===== config.mk =====
export PLATFORM = asap7
export DESIGN_NAME = rv32i_rf_write_arbiter_flat
export DESIGN_NICKNAME = d
export VERILOG_FILES = /design/src/rtl/rv32i_pkg.sv /design/src/rtl/rv32i_rf_write_arbiter_if.sv /design/src/rtl/rv32i_rf_bypass.sv /design/src/rtl/rv32i_rf_write_arbiter.sv /design/src/flat_wrapper.sv
export SDC_FILE = /design/constraint.sdc
export NUM_CORES = 1
export LEC_CHECK = 0
export BUFFER_PORTS_ARGS = -buffer_cell BUFx3_ASAP7_75t_R
export CAP_MARGIN = 10
export CORE_MARGIN = 1
export CORE_UTILIZATION = 40
export CORNER = TC
export DETAILED_ROUTE_END_ITERATION = 10
export PLACE_DENSITY = 0.79
export REMOVE_ABC_BUFFERS = 1
export SLEW_MARGIN = 20
export SYNTH_ARGS = -nofsm -noshare
export SYNTH_HDL_FRONTEND = slang
export SYNTH_SLANG_ARGS = --single-unit

===== constraint.sdc =====
# times in ps, capacitances in fF
create_clock -name clk -period 240 [get_ports clk]
set_input_delay 24 -clock clk [delete_from_list [all_inputs] [get_ports clk]]
set_output_delay 24 -clock clk [all_outputs]
set_load 0.5 [all_outputs]

===== src/rtl/rv32i_pkg.sv =====
`default_nettype none
// ============================================================================
// Module      : rv32i_pkg
// Description : Shared RV32I datapath widths and arbiter state encoding.
// Revision    : 1.0
// ============================================================================
package rv32i_pkg;

  localparam int unsigned C_WIDTH        = 32;
  localparam int unsigned C_ADDR_WIDTH   = 5;
  localparam int unsigned C_STARVE_LIMIT = 4;

  typedef enum logic [0:0] {
    ARB_WB = 1'b0,
    ARB_MD = 1'b1
  } arb_state_t;

endpackage
`default_nettype wire


===== src/rtl/rv32i_rf_write_arbiter_if.sv =====
`default_nettype none
// ============================================================================
// Module      : rv32i_rf_write_arbiter_if
// Description : Writeback / mul-div request and register-file port bundle.
// Revision    : 1.0
// ============================================================================
interface rv32i_rf_write_arbiter_if
  import rv32i_pkg::*;
#(
  parameter int unsigned WIDTH      = C_WIDTH,
  parameter int unsigned ADDR_WIDTH = C_ADDR_WIDTH
);

  logic                  i_wb_valid;
  logic [ADDR_WIDTH-1:0] i_wb_rd_addr;
  logic [WIDTH-1:0]      i_wb_rd_data;
  logic                  o_wb_ready;
  logic                  i_md_valid;
  logic [ADDR_WIDTH-1:0] i_md_rd_addr;
  logic [WIDTH-1:0]      i_md_rd_data;
  logic                  o_md_ready;
  logic                  o_rf_we;
  logic [ADDR_WIDTH-1:0] o_rf_rd_addr;
  logic [WIDTH-1:0]      o_rf_rd_data;
  logic [ADDR_WIDTH-1:0] i_rs1_addr;
  logic [ADDR_WIDTH-1:0] i_rs2_addr;
  logic [WIDTH-1:0]      i_rf_rs1_data;
  logic [WIDTH-1:0]      i_rf_rs2_data;
  logic [WIDTH-1:0]      o_rs1_data;
  logic [WIDTH-1:0]      o_rs2_data;

  modport slave (
    input  i_wb_valid, i_wb_rd_addr, i_wb_rd_data,
    output o_wb_ready,
    input  i_md_valid, i_md_rd_addr, i_md_rd_data,
    output o_md_ready,
    output o_rf_we, o_rf_rd_addr, o_rf_rd_data,
    input  i_rs1_addr, i_rs2_addr, i_rf_rs1_data, i_rf_rs2_data,
    output o_rs1_data, o_rs2_data
  );

  modport master (
    output i_wb_valid, i_wb_rd_addr, i_wb_rd_data,
    input  o_wb_ready,
    output i_md_valid, i_md_rd_addr, i_md_rd_data,
    input  o_md_ready,
    input  o_rf_we, o_rf_rd_addr, o_rf_rd_data,
    output i_rs1_addr, i_rs2_addr, i_rf_rs1_data, i_rf_rs2_data,
    input  o_rs1_data, o_rs2_data
  );

endinterface
`default_nettype wire


===== src/rtl/rv32i_rf_bypass.sv =====
`default_nettype none
// ============================================================================
// Module      : rv32i_rf_bypass
// Description : Per-read-port forwarding of the pending RF write.
//               Forwarding active only with RF_WRITE_BYPASS_EN defined.
// Revision    : 1.0
// ============================================================================
module rv32i_rf_bypass
  import rv32i_pkg::*;
#(
  parameter int unsigned WIDTH      = C_WIDTH,
  parameter int unsigned ADDR_WIDTH = C_ADDR_WIDTH
) (
  input  logic                  i_rf_we,
  input  logic [ADDR_WIDTH-1:0] i_wr_addr,
  input  logic [WIDTH-1:0]      i_wr_data,
  input  logic [ADDR_WIDTH-1:0] i_rs_addr,
  input  logic [WIDTH-1:0]      i_rs_data,
  output logic [WIDTH-1:0]      o_rs_data
);

`ifdef RF_WRITE_BYPASS_EN
  logic w_hit;

  // x0 is hardwired to zero, so it never forwards
  assign w_hit     = i_rf_we && (i_wr_addr == i_rs_addr) && (i_rs_addr != '0);
  assign o_rs_data = w_hit ? i_wr_data : i_rs_data;
`else
  logic w_unused;

  assign w_unused  = ^{i_rf_we, i_wr_addr, i_wr_data, i_rs_addr};
  assign o_rs_data = i_rs_data;
`endif

endmodule
`default_nettype wire


===== src/rtl/rv32i_rf_write_arbiter.sv =====
`default_nettype none
// ============================================================================
// Module      : rv32i_rf_write_arbiter
// Description : Writeback vs mul/div register-file write port arbiter with
//               starvation guard; RF_WRITE_BYPASS_EN enables read forwarding.
// Revision    : 1.0
// ============================================================================
module rv32i_rf_write_arbiter
  import rv32i_pkg::*;
#(
  parameter int unsigned WIDTH        = C_WIDTH,
  parameter int unsigned ADDR_WIDTH   = C_ADDR_WIDTH,
  parameter int unsigned STARVE_LIMIT = C_STARVE_LIMIT
) (
  input  logic                           clk,
  input  logic                           rst_n,
  rv32i_rf_write_arbiter_if.slave        bus
);

  localparam int unsigned           CNT_W   = $clog2(STARVE_LIMIT + 1);
  localparam logic [CNT_W-1:0]      C_LIMIT = CNT_W'(STARVE_LIMIT);

  arb_state_t            state_q, state_d;
  logic [CNT_W-1:0]      cnt_q, cnt_d;
  logic                  rf_we_q, rf_we_d;
  logic [ADDR_WIDTH-1:0] rf_addr_q, rf_addr_d;
  logic [WIDTH-1:0]      rf_data_q, rf_data_d;

  logic w_wb_ready, w_md_ready, w_wb_xfer, w_md_xfer;

  always_comb begin
    w_wb_ready = 1'b1;
    w_md_ready = !bus.i_wb_valid;
    if (state_q == ARB_MD) begin
      w_md_ready = 1'b1;
      w_wb_ready = !bus.i_md_valid;
    end
  end

  // Readies drop the instant reset asserts, independent of the clock
  assign bus.o_wb_ready = rst_n & w_wb_ready;
  assign bus.o_md_ready = rst_n & w_md_ready;
  assign w_wb_xfer      = bus.i_wb_valid & w_wb_ready;
  assign w_md_xfer      = bus.i_md_valid & w_md_ready;

  always_comb begin
    state_d = state_q;
    cnt_d   = cnt_q;
    if (w_md_xfer) begin
      cnt_d = '0;
    end else if (bus.i_md_valid && (cnt_q != C_LIMIT)) begin
      cnt_d = cnt_q + CNT_W'(1);
    end
    if (state_q == ARB_WB) begin
      if (cnt_d == C_LIMIT) state_d = ARB_MD;
    end else if (w_md_xfer || !bus.i_md_valid) begin
      state_d = ARB_WB;
      cnt_d   = '0;
    end
  end

  always_comb begin
    rf_we_d   = 1'b0;
    rf_addr_d = rf_addr_q;
    rf_data_d = rf_data_q;
    if (w_wb_xfer) begin
      rf_we_d   = |bus.i_wb_rd_addr;
      rf_addr_d = bus.i_wb_rd_addr;
      rf_data_d = bus.i_wb_rd_data;
    end else if (w_md_xfer) begin
      rf_we_d   = |bus.i_md_rd_addr;
      rf_addr_d = bus.i_md_rd_addr;
      rf_data_d = bus.i_md_rd_data;
    end
  end

  always_ff @(posedge clk or negedge rst_n) begin
    if (!rst_n) begin
      state_q   <= ARB_WB;
      cnt_q     <= '0;
      rf_we_q   <= 1'b0;
      rf_addr_q <= '0;
      rf_data_q <= '0;
    end else begin
      state_q   <= state_d;
      cnt_q     <= cnt_d;
      rf_we_q   <= rf_we_d;
      rf_addr_q <= rf_addr_d;
      rf_data_q <= rf_data_d;
    end
  end

  assign bus.o_rf_we      = rf_we_q;
  assign bus.o_rf_rd_addr = rf_addr_q;
  assign bus.o_rf_rd_data = rf_data_q;

  rv32i_rf_bypass #(.WIDTH(WIDTH), .ADDR_WIDTH(ADDR_WIDTH)) u_bypass_rs1 (
    .i_rf_we   (rf_we_q),
    .i_wr_addr (rf_addr_q),
    .i_wr_data (rf_data_q),
    .i_rs_addr (bus.i_rs1_addr),
    .i_rs_data (bus.i_rf_rs1_data),
    .o_rs_data (bus.o_rs1_data)
  );

  rv32i_rf_bypass #(.WIDTH(WIDTH), .ADDR_WIDTH(ADDR_WIDTH)) u_bypass_rs2 (
    .i_rf_we   (rf_we_q),
    .i_wr_addr (rf_addr_q),
    .i_wr_data (rf_data_q),
    .i_rs_addr (bus.i_rs2_addr),
    .i_rs_data (bus.i_rf_rs2_data),
    .o_rs_data (bus.o_rs2_data)
  );

endmodule
`default_nettype wire


===== src/flat_wrapper.sv =====
// flat-port wrapper written by rule: the top's interface ports become plain ports
module rv32i_rf_write_arbiter_flat import rv32i_pkg::*;
#(
  parameter int unsigned WIDTH        = C_WIDTH,
  parameter int unsigned ADDR_WIDTH   = C_ADDR_WIDTH,
  parameter int unsigned STARVE_LIMIT = C_STARVE_LIMIT
)
  (clk, rst_n, bus_i_wb_valid, bus_i_wb_rd_addr, bus_i_wb_rd_data, bus_o_wb_ready, bus_i_md_valid, bus_i_md_rd_addr, bus_i_md_rd_data, bus_o_md_ready, bus_o_rf_we, bus_o_rf_rd_addr, bus_o_rf_rd_data, bus_i_rs1_addr, bus_i_rs2_addr, bus_i_rf_rs1_data, bus_i_rf_rs2_data, bus_o_rs1_data, bus_o_rs2_data);
  rv32i_rf_write_arbiter_if #(.WIDTH(WIDTH), .ADDR_WIDTH(ADDR_WIDTH)) bus_i ();
  input  logic clk;
  input  logic rst_n;
  input wire logic [$bits(bus_i.i_wb_valid)-1:0] bus_i_wb_valid;
  input wire logic [$bits(bus_i.i_wb_rd_addr)-1:0] bus_i_wb_rd_addr;
  input wire logic [$bits(bus_i.i_wb_rd_data)-1:0] bus_i_wb_rd_data;
  output wire logic [$bits(bus_i.o_wb_ready)-1:0] bus_o_wb_ready;
  input wire logic [$bits(bus_i.i_md_valid)-1:0] bus_i_md_valid;
  input wire logic [$bits(bus_i.i_md_rd_addr)-1:0] bus_i_md_rd_addr;
  input wire logic [$bits(bus_i.i_md_rd_data)-1:0] bus_i_md_rd_data;
  output wire logic [$bits(bus_i.o_md_ready)-1:0] bus_o_md_ready;
  output wire logic [$bits(bus_i.o_rf_we)-1:0] bus_o_rf_we;
  output wire logic [$bits(bus_i.o_rf_rd_addr)-1:0] bus_o_rf_rd_addr;
  output wire logic [$bits(bus_i.o_rf_rd_data)-1:0] bus_o_rf_rd_data;
  input wire logic [$bits(bus_i.i_rs1_addr)-1:0] bus_i_rs1_addr;
  input wire logic [$bits(bus_i.i_rs2_addr)-1:0] bus_i_rs2_addr;
  input wire logic [$bits(bus_i.i_rf_rs1_data)-1:0] bus_i_rf_rs1_data;
  input wire logic [$bits(bus_i.i_rf_rs2_data)-1:0] bus_i_rf_rs2_data;
  output wire logic [$bits(bus_i.o_rs1_data)-1:0] bus_o_rs1_data;
  output wire logic [$bits(bus_i.o_rs2_data)-1:0] bus_o_rs2_data;
  assign bus_i.i_wb_valid = bus_i_wb_valid;
  assign bus_i.i_wb_rd_addr = bus_i_wb_rd_addr;
  assign bus_i.i_wb_rd_data = bus_i_wb_rd_data;
  assign bus_o_wb_ready = bus_i.o_wb_ready;
  assign bus_i.i_md_valid = bus_i_md_valid;
  assign bus_i.i_md_rd_addr = bus_i_md_rd_addr;
  assign bus_i.i_md_rd_data = bus_i_md_rd_data;
  assign bus_o_md_ready = bus_i.o_md_ready;
  assign bus_o_rf_we = bus_i.o_rf_we;
  assign bus_o_rf_rd_addr = bus_i.o_rf_rd_addr;
  assign bus_o_rf_rd_data = bus_i.o_rf_rd_data;
  assign bus_i.i_rs1_addr = bus_i_rs1_addr;
  assign bus_i.i_rs2_addr = bus_i_rs2_addr;
  assign bus_i.i_rf_rs1_data = bus_i_rf_rs1_data;
  assign bus_i.i_rf_rs2_data = bus_i_rf_rs2_data;
  assign bus_o_rs1_data = bus_i.o_rs1_data;
  assign bus_o_rs2_data = bus_i.o_rs2_data;
  rv32i_rf_write_arbiter #(.WIDTH(WIDTH), .ADDR_WIDTH(ADDR_WIDTH), .STARVE_LIMIT(STARVE_LIMIT)) u_core (.clk(clk), .rst_n(rst_n), .bus(bus_i));
endmodule

===== asap7_excerpts/config.mk =====
# Some lines of asap7/config.mk
# The design's config.mk overrides what is set with ?=.
export DONT_USE_CELLS          = *x1p*_ASAP7* *xp*_ASAP7*
export DONT_USE_CELLS          += SDF* ICG*
export PLACE_DENSITY ?= 0.60
export MIN_ROUTING_LAYER       ?= M2
export MIN_CLK_ROUTING_LAYER   ?= M4
export MAX_ROUTING_LAYER       ?= M7

===== asap7_excerpts/tech.lef =====
# Some lines of asap7/lef/asap7_tech_1x_201209.lef
LAYER M1
  TYPE ROUTING ;
  DIRECTION VERTICAL ;
  PITCH 0.036 ;
  WIDTH 0.018 ;
END M1
LAYER M2
  TYPE ROUTING ;
  DIRECTION HORIZONTAL ;
  WIDTH 0.018 ;
  PITCH 0.045 0.036 ;
END M2
LAYER M3
  TYPE ROUTING ;
  DIRECTION VERTICAL ;
  PITCH 0.036 ;
  WIDTH 0.018 ;
END M3
LAYER M4
  TYPE ROUTING ;
  DIRECTION HORIZONTAL ;
  PITCH 0.048 ;
  WIDTH 0.024 ;
END M4
LAYER M5
  TYPE ROUTING ;
  DIRECTION VERTICAL ;
  PITCH 0.048 ;
  WIDTH 0.024 ;
END M5
LAYER M6
  TYPE ROUTING ;
  DIRECTION HORIZONTAL ;
  PITCH 0.064 ;
  WIDTH 0.032 ;
END M6
LAYER M7
  TYPE ROUTING ;
  DIRECTION VERTICAL ;
  PITCH 0.064 ;
  WIDTH 0.032 ;
  TYPE ROUTING ;
  DIRECTION VERTICAL ;
END M7
# Some lines of asap7/lef/asap7sc7p5t_28_R_1x_220121a.lef
SITE asap7sc7p5t
  CLASS CORE ;
  SIZE 0.054 BY 0.270 ;
END asap7sc7p5t

===== asap7_excerpts/setRC.tcl =====
# Some lines of asap7/setRC.tcl
# Resistance in kohm and capacitance in fF, per um of wire. Final timing uses extracted values instead.
set_layer_rc -layer M2 -resistance 4.62311E-02 -capacitance 1.84542E-01
set_layer_rc -layer M3 -resistance 3.63251E-02 -capacitance 1.53955E-01
set_layer_rc -layer M4 -resistance 2.03083E-02 -capacitance 1.89434E-01
set_layer_rc -layer M5 -resistance 1.93005E-02 -capacitance 1.71593E-01
set_layer_rc -layer M6 -resistance 1.18619E-02 -capacitance 1.76146E-01
set_layer_rc -layer M7 -resistance 1.25311E-02 -capacitance 1.47030E-01
set_wire_rc -signal -resistance 3.23151E-02 -capacitance 1.73323E-01
set_wire_rc -clock -resistance 5.13971E-02 -capacitance 1.44549E-01

===== asap7_excerpts/cells.lib =====
/* An excerpt, not the whole library; the values are those that the flow read. It holds, for a
   selection of cell families, the type with the most total area after synthesis of run 1. It also
   covers part of the worst setup path after layout of run 1. Delay tables are given for some arcs
   of that path. The other tables are samples, cut to their first index points. Units and nominal
   conditions, the same in each file, are given once. Everything else is left out. */
/* asap7/lib/NLDM/asap7sc7p5t_AO_RVT_TT_nldm_211120.lib.gz */
library (asap7sc7p5t_AO_RVT_TT_nldm_211120) {
  delay_model : table_lookup;
  capacitive_load_unit (1,ff);
  leakage_power_unit : "1pW";
  time_unit : "1ps";
  voltage_unit : "1V";
  nom_temperature : 25;
  nom_voltage : 0.7;
  operating_conditions (PVT_0P7V_25C) {
    process : 1;
    temperature : 25;
    voltage : 0.7;
  }
  power_lut_template (power_template_7x7_x1) {
    variable_1 : input_transition_time;
    variable_2 : total_output_net_capacitance;
  }
  cell (AO21x1_ASAP7_75t_R) {
    area : 0.08748;
    leakage_power () {
      value : 121.333;
    }
    pin (Y) {
      direction : output;
      function : "(A1 * A2) + (B)";
      max_capacitance : 46.08;
      internal_power () {
        related_pin : "B";
        when : "(!A1 * !A2)";
        rise_power (power_template_7x7_x1) {
          index_1 ("5, 10, 20");
          index_2 ("0.72, 1.44, 2.88");
          values ( \
            "0.101072, 0.105126, 0.108445", \
            "0.096912, 0.100737, 0.104178", \
            "0.092836, 0.0960597, 0.100402" \
          );
        }
      }
    }
    pin (A1) {
      direction : input;
      capacitance : 0.556025;
    }
    pin (A2) {
      direction : input;
      capacitance : 0.57002;
    }
    pin (B) {
      direction : input;
      capacitance : 0.570737;
    }
  }
}
/* asap7/lib/NLDM/asap7sc7p5t_INVBUF_RVT_TT_nldm_220122.lib.gz */
library (asap7sc7p5t_INVBUF_RVT_TT_nldm_211120) {
  cell (BUFx2_ASAP7_75t_R) {
    area : 0.0729;
    leakage_power () {
      value : 136.426;
    }
    pin (Y) {
      direction : output;
      function : "A";
      max_capacitance : 92.16;
    }
    pin (A) {
      direction : input;
      capacitance : 0.534279;
    }
  }
}
/* asap7/lib/NLDM/asap7sc7p5t_OA_RVT_TT_nldm_211120.lib.gz */
library (asap7sc7p5t_OA_RVT_TT_nldm_211120) {
  lu_table_template (delay_template_7x7_x1) {
    variable_1 : input_net_transition;
    variable_2 : total_output_net_capacitance;
  }
  cell (OA21x2_ASAP7_75t_R) {
    area : 0.10206;
    pin (Y) {
      direction : output;
      function : "(A1 * B) + (A2 * B)";
      max_capacitance : 92.16;
      timing () {
        related_pin : "A1";
        timing_sense : positive_unate;
        timing_type : combinational;
        cell_fall (delay_template_7x7_x1) {
          index_1 ("5, 10, 20, 40, 80, 160, 320");
          index_2 ("1.44, 2.88, 5.76, 11.52, 23.04, 46.08, 92.16");
          values ( \
            "23.8591, 27.3456, 33.0815, 43.1277, 62.1637, 99.7438, 174.61", \
            "25.1168, 28.5936, 34.3381, 44.4101, 63.4601, 101.034, 175.903", \
            "27.6404, 31.1131, 36.8611, 46.9376, 66.0017, 103.549, 178.44", \
            "32.2388, 35.7356, 41.5246, 51.5884, 70.4543, 108.009, 182.874", \
            "39.1001, 42.8197, 48.804, 59.0562, 78.017, 115.582, 190.418", \
            "49.133, 53.105, 59.41, 69.9982, 89.3092, 126.96, 201.885", \
            "63.2581, 67.6833, 74.4906, 85.5832, 104.962, 142.539, 217.486" \
          );
        }
      }
    }
    pin (A1) {
      direction : input;
      capacitance : 0.554684;
    }
    pin (A2) {
      direction : input;
      capacitance : 0.584891;
    }
    pin (B) {
      direction : input;
      capacitance : 0.572654;
    }
  }
}
/* asap7/lib/NLDM/asap7sc7p5t_SEQ_RVT_TT_nldm_220123.lib */
library (asap7sc7p5t_SEQ_RVT_TT_nldm_220123) {
  lu_table_template (delay_template_7x7) {
    variable_1 : input_net_transition;
    variable_2 : total_output_net_capacitance;
  }
  power_lut_template (passive_power_template_7x1) {
    variable_1 : input_transition_time;
  }
  cell (DFFASRHQNx1_ASAP7_75t_R) {
    area : 0.37908;
    leakage_power () {
      value : 288.555;
    }
    pin (QN) {
      direction : output;
      function : "IQN";
      max_capacitance : 46.08;
      timing () {
        related_pin : "CLK";
        timing_sense : non_unate;
        timing_type : rising_edge;
        cell_fall (delay_template_7x7) {
          index_1 ("5, 10, 20, 40, 80, 160, 320");
          index_2 ("0.72, 1.44, 2.88, 5.76, 11.52, 23.04, 46.08");
          values ( \
            "52.3163, 58.133, 67.2161, 80.6453, 102.26, 141.037, 216.121", \
            "54.0278, 59.8579, 68.9454, 82.3745, 103.994, 142.767, 217.848", \
            "57.3852, 63.2169, 72.3062, 85.7377, 107.359, 146.133, 221.215", \
            "63.0432, 68.8819, 77.9739, 91.4094, 113.046, 151.79, 226.828", \
            "71.2421, 77.1001, 86.1947, 99.6339, 121.274, 160.028, 235.072", \
            "82.509, 88.3227, 97.4044, 110.844, 132.466, 171.227, 246.26", \
            "97.6352, 103.419, 112.47, 125.896, 147.549, 186.348, 261.403" \
          );
        }
      }
    }
    pin (CLK) {
      direction : input;
      capacitance : 0.462899;
      internal_power () {
        when : "(!D * !RESETN * !SETN * !QN)";
        rise_power (passive_power_template_7x1) {
          index_1 ("5, 10, 20");
          values ( \
            "0.267014, 0.264108, 0.259228" \
          );
        }
      }
    }
    pin (D) {
      direction : input;
      capacitance : 0.561679;
    }
    pin (RESETN) {
      direction : input;
      capacitance : 0.73979;
    }
    pin (SETN) {
      direction : input;
      capacitance : 1.07945;
    }
    ff (IQN,IQNN) {
      clear : "!SETN";
      clocked_on : "CLK";
      next_state : "!D";
      preset : "!RESETN";
    }
  }
}

# The excerpt's cells in the synthesized netlist of run 1
# synth_cells_by_type
cell_type	n	total_area_um2
DFFASRHQNx1	42	15.921
AO21x1	76	6.648
BUFx2	83	6.051
OA21x2	5	0.510
types not in the excerpt (15)	140	11.912
all cells	346	41.043

# Slew, load and delay along the final worst setup path of run 1
# With extracted wires. A load is pins plus wire; the timer also models wire resistance, so a delay can differ from the table's value at that load.
# layout_path_start
path_kind	reg-to-output
launch_clock_arrival_ps	53.5
# layout_arcs
cell_type	arc	edge_in_out	wire_delay_in_ps	input_slew_ps	load_cap_fF	arc_delay_ps
DFFASRHQNx1	CLK -> QN	rise -> fall	0.0	36.2	3.66	80.5
BUFx10	A -> Y	fall -> fall	0.1	44.2	1.51	33.1
OA21x2	A1 -> Y	fall -> fall	0.1	9.1	0.72	23.1
BUFx3	A -> Y	fall -> fall	0.1	9.2	0.66	16.9
# layout_capture
arrival_ps	207.3
t_required_ps	216.0
setup_slack_ps	8.7

==> impl_metrics.json, run 1 <==
{
  "htree_levels": 2,
  "seq_area_frac_synth": 0.3879,
  "synthXorXnorAreaFrac": 0,
  "synthesis.area_um2": 41.04,
  "rsz0062_at_grt": "no",
  "synth_fa_ha_area_frac": 0,
  "crit_type": "flip-flop to primary output",
  "vias_per_cell": 6.526,
  "antenna_left": 0,
  "path_clk_slew_ps": 36,
  "power.total_mw": 0.5503,
  "dieWidth_um": 12.13,
  "fmax_ghz": 4.324,
  "syn_area_per_cell_um2": 0.1186,
  "grt_start_max_net_pins": 45,
  "timing.final.max_slew_violations": 0,
  "ir_worst_vdd_v": 0.002888,
  "cts_buffer_depth": 2,
  "reg2regPathDepth": 4,
  "synth_simple_gate_area_frac": 0.1087,
  "power_density_mw_per_mm2": 9832,
  "drt-initial-drc-count": 87,
  "cts-root-buf": "BUFx2",
  "synth_cell_types": 19,
  "drc_errors": 0,
  "synth_comb_area_leader": "compound AO/OA/AOI/OAI gates",
  "wl_m4_um": 451,
  "route.m3.wl_um": 529,
  "insertion_delay_ps": 53,
  "hp-class": "input port to flip-flop",
  "tightest_slew_ps": 134.5,
  "num_io_pins": 256,
  "post_dp_cell_area_um2": 49.41,
  "place_congestion": 0.6092,
  "drt-total-wl_um": 1645,
  "hold_violations": 0,
  "grt_pass1_vias": 3591,
  "fillCellCount": 522,
  "crit_end": "bus_o_wb_ready",
  "core_area_um2": 100.9,
  "worstReg2RegEnd": "u_core.bus.o_rf_rd_data[23]",
  "dpl.hpwl_um": 1282,
  "globalRouteTotalUtil": 0.1298,
  "drive_gt1_frac": 0.5088,
  "r2r_slack_ps": 10,
  "dr.pass1.iters": 4,
  "max_cap_violations": 0,
  "whs_ps": 1.808,
  "startpoint_type": "flip-flop",
  "cts_buffers": 5,
  "initial_core_util": 0.4069,
  "finalInstanceArea_um2": 55.97,
  "wl_per_cell_um": 2.812,
  "worstReg2RegStart": "u_core.state_q",
  "layout.nets": 663,
  "synth_compound_area_frac": 0.2895,
  "yosys_warnings": 1,
  "post-route-period-util": 0.9636,
  "vias": 3818,
  "maxSlewHeadroom": 0.5797,
  "crit_arrival_ps": 207,
  "ys_seq_elements": 42,
  "setup_viol": 0,
  "area_delta_synth_final_pct": 36.38,
  "cts.sinks": 42,
  "p_leak_nw": 41.83,
  "cp-end-kind": "primary output",
  "dieArea_um2": 147.1,
  "status": "completed",
  "row_count": 37,
  "cts_tree": "built",
  "diodes": 0,
  "io_buffers": 117,
  "cp-startpoint": "u_core.state_q",
  "drt-m2-wl_um": 344,
  "die_h_um": 12.13,
  "grt-ovfl-total": 0,
  "synthCells": 346,
  "clock_skew_ps": 4.325,
  "final.min_clock_period_ps": 231.3,
  "grt_pass1_wl_um": 2268,
  "crit_required_ps": 216,
  "path_max_fanout": 4
}
## through the flow
stage / TNS, ps / util / worst slack [ps] / cells
final: 0 / 0.5548 / 8.744 / 585
after global routing: 0 / 0.5548 / 1.274 / 585
after CTS: 0 / 0.5430 / 0.2141 / 570
after detailed placement: 0 / 0.4898 / 27.53 / 498
after global placement: 0 / 0.4898 / 29.53 / 498
after floorplan: -2635 / - / -69.44 / 298
## kinds of logic (layout without fill, tap and decap cells)
family | after synthesis | count (layout)
AOI/OAI and AO/OA | 121 | 121
buffers and inverters | 132 | 256
and+or+nand+nor | 50 | 50
DFF | 42 | 42
other | 1 | 42
## power breakdown
part / internal, mW / switching [mW] / total [mW]
Sequential: 0.203 / 0.0132 / 0.217
Clock: 0.0295 / 0.0649 / 0.0944
Combinational: 0.142 / 0.0976 / 0.239
Total: 0.375 / 0.176 / 0.550
## sequential cells by signal (all words and copies together) (netlist names)
signal                   cells
u_core.bus.o_rf_rd_data     32
u_core.cnt_q                 3
u_core.bus.o_rf_rd_addr      5
u_core.state_q               1
u_core.bus.o_rf_we           1
## per-layer routing
layer,track usage,part of all wire
M2,0.1821,0.21
M3,0.1713,0.32
M7,0,0
M6,0.04230,0.033
M4,0.1790,0.27
M5,0.1156,0.16
## area by class of cell
type	count	area [um^2]	area share
Tap cell	74	2.158	0.03855
Multi-Input combinational cell	171	16.34	0.2920
Clock buffer	7	0.5103	0.009117
Inverter	43	1.895	0.03386
Timing Repair Buffer	206	17.31	0.3092
Sequential cell	42	15.92	0.2844
Tie cell	42	1.837	0.03282
## cells in the mapped netlist
cell type,n,area (um^2)
NOR2x1,3,0.2624
AND2x2,40,3.499
TIEHIx1,1,0.04374
AO32x1,38,4.432
AND3x1,1,0.08748
NAND2x1,2,0.1750
OA211x2,1,0.1166
AND4x1,2,0.2041
OA21x2,5,0.5103
INVx1,42,1.837
INVx2,1,0.05832
DFFASRHQNx1,42,15.92
OR5x1,2,0.2333
AO21x1,76,6.648
BUFx2,83,6.051
BUFx3,1,0.08748
BUFx6f,4,0.5832
BUFx4f,1,0.1166
AOI211x1,1,0.1750
## cell usage in the layout, fill, tap and decap left out, types with 3 or more instances in the layout
cell / synthesis / routed
BUFx3: 1 / 124
NOR2x1: 3 / 3
INVx1: 42 / 42
AO21x1: 76 / 76
BUFx6f: 4 / 4
OA21x2: 5 / 5
TIEHIx1: 1 / 42
AO32x1: 38 / 38
AND2x2: 40 / 40
BUFx2: 83 / 82
DFFASRHQNx1: 42 / 42
## worst min-delay path by stage
stage	start	end	cells after the start
floorplan	rst_n	u_core.bus.o_rf_rd_addr[0]	0
global placement	bus_i_md_rd_data[7]	u_core.bus.o_rf_rd_data[7]	2
detailed placement	bus_i_md_rd_data[1]	u_core.bus.o_rf_rd_data[1]	2
CTS	bus_i_md_rd_data[5]	u_core.bus.o_rf_rd_data[5]	3
global route	bus_i_md_rd_data[4]	u_core.bus.o_rf_rd_data[4]	3
finish	bus_i_md_rd_data[4]	u_core.bus.o_rf_rd_data[4]	3
## worst max-delay path, stage by stage, from the launching register on
cell	delay, ps
DFFASRHQNx1	80
BUFx10	33
OA21x2	23
BUFx3	17
## repair_timing
item / in CTS / in global routing
setup buffers: 0 / 3
pin swaps: 0 / 0
hold endpoints to repair: 37 / 10
hold buffers: 65 / 10
gates resized for setup: 6 / 0
setup endpoints to repair: 1 / 1
cloned: 0 / 2
(Power assumes the default switching activity.)
==> run 2: changes to the inputs <==
Settings changed: CORE_MARGIN 1 to 2, CORE_UTILIZATION 40 to 38, PLACE_DENSITY 0.79 to 0.78, SYNTH_HIERARCHICAL from default to 1, SYNTH_MINIMUM_KEEP_SIZE from default to 0.
Clock period 240 ps to 200 ps, I/O delays scaled along.
==> impl_metrics.json, run 2 <==
{
  "seq_area_frac_synth": 0.3771,
  "cp.depth": 4,
  "clock_skew_ps": 4.978,
  "vias": 4160,
  "seq_power_share": 0.359,
  "grt_pass1_vias": 3885,
  "dr.pass1.iters": 4,
  "dieWidth_um": 14.54,
  "dieArea_um2": 211.4,
  "globalRouteTotalUtil": 0.09369,
  "grt_start_max_net_pins": 43,
  "dpl.hpwl_um": 1318,
  "setup_viol": 40,
  "cp-end-kind": "primary output",
  "cp_top_family": "flip-flops",
  "wl_m4_um": 454,
  "cts_buffer_depth": 2,
  "place_congestion": 0.5516,
  "power.share.combinational": 0.415,
  "yosys-top-cells-area": "DFFASRHQNx1 38%, BUFx2 13%, AO21x1 12%, AO32x1 10%, AND2x2 8.1%",
  "ys_top_cells_by_count": "78 x BUFx2, 58 x AO21x1, 42 x DFFASRHQNx1, 41 x INVx1, 39 x AND2x2",
  "post_dp_cell_area_um2": 50.11,
  "yosysTopAreaCell": "DFFASRHQNx1",
  "maxSlewHeadroom": 0.6019,
  "failed_checks": "negative setup slack",
  "core_area_um2": 107.5,
  "grt_pass1_wl_um": 2395,
  "fmax_ghz": 4.417,
  "num_io_pins": 256,
  "diodes": 0,
  "wl_per_cell_um": 2.780,
  "path_clk_slew_ps": 38,
  "synth.most_common_cell": "BUFx2",
  "crit_type": "flip-flop to primary output",
  "insertion_delay_ps": 54,
  "timing.final.max_slew_violations": 0,
  "area_delta_synth_final_pct": 42.71,
  "crit_arrival_ps": 206,
  "cts-root-buf": "BUFx2",
  "drt-initial-drc-count": 81,
  "rsz0062_at_grt": "yes",
  "synth_top_area_share": 0.3771,
  "ir_worst_vdd_v": 0.004351,
  "crit_required_ps": 180,
  "fillCellCount": 541,
  "worstReg2RegStart": "u_core/state_q",
  "path_buf_inv": 2,
  "initial_core_util": 0.3928,
  "whs_path_depth": 4,
  "crit_end": "bus_o_md_ready",
  "switching_power_mw": 0.2029,
  "final_cell_mix": "128 x BUFx3, 118 x BUFx2, 58 x AO21x1",
  "max_cap_violations": 0,
  "swShare": 0.2960,
  "io_buffers": 117,
  "max_stage_delay_ps": 76,
  "path_max_fanout": 3,
  "worst_slack_ps": -26.41,
  "synth_cell_types": 21,
  "status": "finished, violations left",
  "hold_violations": 0,
  "power_density_mw_per_mm2": 11380,
  "syn_area_per_cell_um2": 0.1217,
  "grt-ovfl-total": 0,
  "cp_cell_sequence": "BUFx3 > NAND2x2 > AND2x4 > BUFx6f",
  "drive_gt1_frac": 0.5820,
  "layout.cells.most_common": "BUFx3",
  "cts.sinks": 42,
  "cts_buffers": 5,
  "synthCells": 347,
  "route.m3.wl_um": 591,
  "ys_seq_elements": 42,
  "drt-total-wl_um": 1754,
  "antenna_left": 0,
  "postSynth.asyncResetShare": 1.000,
  "synth_ff_type": "DFFASRHQNx1",
  "htree_levels": 2,
  "worstReg2RegEnd": "u_core/bus.o_rf_rd_data[28]",
  "cts_tree": "built",
  "finalInstanceArea_um2": 60.26,
  "largest_register_ffs": 32,
  "final_util": 0.5606,
  "cp-startpoint": "u_core/state_q",
  "vias_per_cell": 6.593,
  "hp-class": "input port to flip-flop",
  "synthesis.area_um2": 42.22,
  "yosys_warnings": 35,
  "reg2regPathDepth": 5,
  "die_h_um": 14.54,
  "post-route-period-util": 1.132,
  "startpoint_type": "flip-flop",
  "final.min_clock_period_ps": 226.4,
  "intPower_mw": 0.4827,
  "slowest_stage": "DFFASRHQNx1",
  "clkPwrFrac": 0.226,
  "drc_errors": 0,
  "drt-m2-wl_um": 421,
  "row_count": 38,
  "tightest_slew_ps": 127.4,
  "r2r_slack_ps": -17,
  "p_leak_nw": 46.95,
  "layout.nets": 706,
  "whs_ps": 10.41
}
[run 2: worst min-delay path by stage]
stage                              start                     endpoint  slack [ps]
finish               bus_i_md_rd_data[7]   u_core/bus.o_rf_rd_data[7]          10
global route         bus_i_md_rd_data[7]   u_core/bus.o_rf_rd_data[7]           6
CTS                 bus_i_wb_rd_data[23]  u_core/bus.o_rf_rd_data[23]         0.1
detailed placement  bus_i_rf_rs1_data[6]            bus_o_rs1_data[6]          40
global placement    bus_i_rf_rs1_data[6]            bus_o_rs1_data[6]          40
floorplan                          rst_n   u_core/bus.o_rf_rd_addr[0]          -1
[run 2: final cells by class]
| class | count | area [um^2] | area share |
|---|---|---|---|
| timing repair buffer | 250 | 20.72 | 0.3438 |
| multi-input combinational | 171 | 16.74 | 0.2778 |
| sequential | 42 | 15.92 | 0.2642 |
| tap | 76 | 2.216 | 0.03678 |
| inverter | 42 | 1.939 | 0.03218 |
| tie | 42 | 1.837 | 0.03049 |
| clock buffer | 8 | 0.8894 | 0.01476 |
[run 2: what timing repair did]
item / in CTS / in global routing
hold endpoints to repair: 48 / 13
gates resized for setup: 4 / 3
pin swaps: 1 / 1
hold buffers: 100 / 13
setup buffers: 2 / 4
setup endpoints to repair: 2 / 40
cloned: 2 / 0
[run 2: metal layers]
metal  vias up  track usage  part of all wire
M1        1487            -                 -
M2        2011       0.1376              0.24
M3         391       0.1335              0.34
M4         179       0.1250              0.26
M5          78      0.05212              0.11
M6          14      0.05037             0.051
M7           -            0            0.0011
[run 2: power groups by stage]
stage	combinational, mW	sequential [mW]	clock (mW)
finish	0.285	0.246	0.155
global route	0.299	0.248	0.164
CTS	0.276	0.246	0.158
detailed placement	0.237	0.253	0
global placement	0.234	0.253	0
floorplan	0.118	0.257	0
[run 2: worst min-delay path, cell delays in order]
cell,delay [ps]
BUFx2,15
BUFx3,16
BUFx2,17
AO21x1,19
[run 2: kinds of logic after synthesis]
kind of cell / synth area share
buf+inv: 0.2282
compound gates: 0.2876
flops: 0.3771
simple gates: 0.1060
other cells: 0.001036
[run 2: metrics by stage]
step	setup slack [ps]	setup TNS [ps]	total power, mW	std cells
2_1_floorplan	-112.4	-4271	0.3749	297
3_3_place_gp	7.426	0	0.4868	502
3_5_place_dp	6.403	0	0.4901	502
4_1_cts	-30.61	-420.8	0.6799	614
5_1_grt	-35.34	-677.2	0.7101	631
6_report	-26.41	-445.4	0.6857	631
==> run 3: changes to the inputs <==
Settings changed: CORE_ASPECT_RATIO from default to 0.5.
==> impl_metrics.json, run 3 (synthesis results as in run 2) <==
{
  "largest_register_ffs": 32,
  "layout.cells.most_common": "BUFx3",
  "cts_buffers": 5,
  "r2r_slack_ps": -21,
  "area_delta_synth_final_pct": 38.50,
  "worstReg2RegStart": "u_core/state_q",
  "grt-ovfl-total": 0,
  "dr.pass1.iters": 4,
  "cts-root-buf": "BUFx4",
  "reg2regPathDepth": 6,
  "grt_pass1_wl_um": 2390,
  "numPlacedInstances": 480,
  "finalInstanceArea_um2": 58.48,
  "dieWidth_um": 18.91,
  "grt_pass1_vias": 3955,
  "slowest_stage": "DFFASRHQNx1",
  "path_clk_slew_ps": 27,
  "route.m3.wl_um": 604,
  "num_io_pins": 256,
  "ir_worst_vdd_v": 0.003884,
  "post_dp_cell_area_um2": 49.41,
  "wl_m4_um": 349,
  "final_cell_mix": "128 x BUFx3, 95 x BUFx2, 58 x AO21x1",
  "final_util": 0.5402,
  "crit_required_ps": 180,
  "die_h_um": 11.45,
  "p_leak_nw": 46.02,
  "path_max_fanout": 3,
  "hp-class": "input port to flip-flop",
  "vias": 4109,
  "place_congestion": 0.5597,
  "wl_per_cell_um": 2.914,
  "fmax_ghz": 4.436,
  "crit_end": "bus_o_md_ready",
  "cp-end-kind": "primary output",
  "pre_cts_slack_ps": 9.050,
  "cts.sinks": 42,
  "max_cap_violations": 0,
  "htree_levels": 2,
  "row_count": 27,
  "tightest_slew_ps": 84.92,
  "cts_tree": "built",
  "startpoint_type": "flip-flop",
  "stdcell_count": 592,
  "drive_gt1_frac": 0.5688,
  "post-route-period-util": 1.127,
  "diodes": 0,
  "maxSlewHeadroom": 0.7346,
  "rsz0062_at_grt": "yes",
  "crit_arrival_ps": 205,
  "globalRouteTotalUtil": 0.09139,
  "crit_type": "flip-flop to primary output",
  "failed_checks": "negative setup slack",
  "dieArea_um2": 216.6,
  "final.min_clock_period_ps": 225.4,
  "power.total_mw": 0.6726,
  "drt-m2-wl_um": 395,
  "crit_top_cell": "BUFx3",
  "status": "finished, violations left",
  "dpl.hpwl_um": 1260,
  "grt_start_max_net_pins": 40,
  "cp-startpoint": "u_core/state_q",
  "io_buffers": 117,
  "cp_cell_sequence": "BUFx3 > NAND2x2 > AND2x2 > BUFx3",
  "layout.nets": 689,
  "drt-total-wl_um": 1725,
  "max_stage_delay_ps": 73,
  "clock_skew_ps": 2.737,
  "initial_core_util": 0.3900,
  "cts_buffer_depth": 2,
  "core_area_um2": 108.3,
  "worstReg2RegEnd": "u_core/bus.o_rf_rd_data[24]",
  "drt-initial-drc-count": 84,
  "worst_slack_ps": -25.41,
  "hp-start": "bus_i_wb_rd_data[25]",
  "setup_viol": 40,
  "timing.final.max_slew_violations": 0,
  "hold_violations": 0,
  "antenna_left": 0,
  "drc_errors": 0,
  "power_density_mw_per_mm2": 11500,
  "vias_per_cell": 6.941,
  "insertion_delay_ps": 56
}
[run 3: cell types whose count changed in the layout (fill, tap and decap cells not counted)]
cell,change
BUFx2,-23
BUFx4,+4
BUFx8,-3
INVx4,+2
BUFx12f,+1
BUFx6f,+1
INVx3,+1
[run 3: how the worst min path moves through the flow]
stage | end | cells after the start
detailed placement | u_core/bus.o_rf_rd_data[11] | 1
floorplan | u_core/bus.o_rf_rd_addr[0] | 0
global placement | u_core/bus.o_rf_rd_data[11] | 1
finish | u_core/bus.o_rf_rd_data[25] | 3
global route | u_core/bus.o_rf_rd_data[16] | 3
CTS | u_core/bus.o_rf_rd_data[26] | 3
[run 3: final cells by class]
class,instances,area (um^2)
flip-flops and latches,42,15.92
multi-input cells,171,16.74
tie cells,42,1.837
well taps,54,1.575
repair buffers,233,19.71
inverters,42,1.939
clock buffers,5,0.5103
clock inverters,3,0.2479
fillers,493,49.78
[run 3: metrics by stage]
| stage | setup TNS (ps) | hold WS, ps |
|---|---|---|
| after floorplan | -4271 | -1.163 |
| after global placement | 0 | 24.75 |
| after detailed placement | 0 | 25.11 |
| after CTS | -266.3 | 0.1543 |
| after global routing | -815.8 | 0.6497 |
| final | -649.4 | 1.355 |
[run 3: per-layer routing]
| metal | vias to the layer above | track usage | share of wire |
|---|---|---|---|
| M1 | 1453 | - | - |
| M2 | 1964 | 0.1320 | 0.23 |
| M3 | 375 | 0.1375 | 0.35 |
| M4 | 211 | 0.08391 | 0.20 |
| M5 | 92 | 0.06766 | 0.14 |
| M6 | 14 | 0.07055 | 0.077 |
| M7 | - | 0 | 0.00058 |
[run 3: power by group]
group	total (mW)	internal (mW)	switching, mW	leakage, nW
Combinational	0.283	0.170	0.113	37.7
Sequential	0.247	0.236	0.0116	7.42
Clock	0.142	0.0524	0.0898	0.878
Total	0.673	0.458	0.214	46.0
[run 3: critical path, delay by kind of cell, from the launching register on]
kind / cells / cell delay (ps)
flip-flops: 1 / 73
buffers and inverters: 2 / 45
AND/OR/NAND/NOR: 2 / 31
[run 3: repair_timing]
item / in CTS / in global routing
hold buffers: 92 / 3
gates resized for setup: 4 / 12
endpoints found under the hold margin: 54 / 3
setup buffers: 4 / 1
setup endpoints to repair: 2 / 40
gates cloned: 2 / 2
pin swaps: 1 / 21
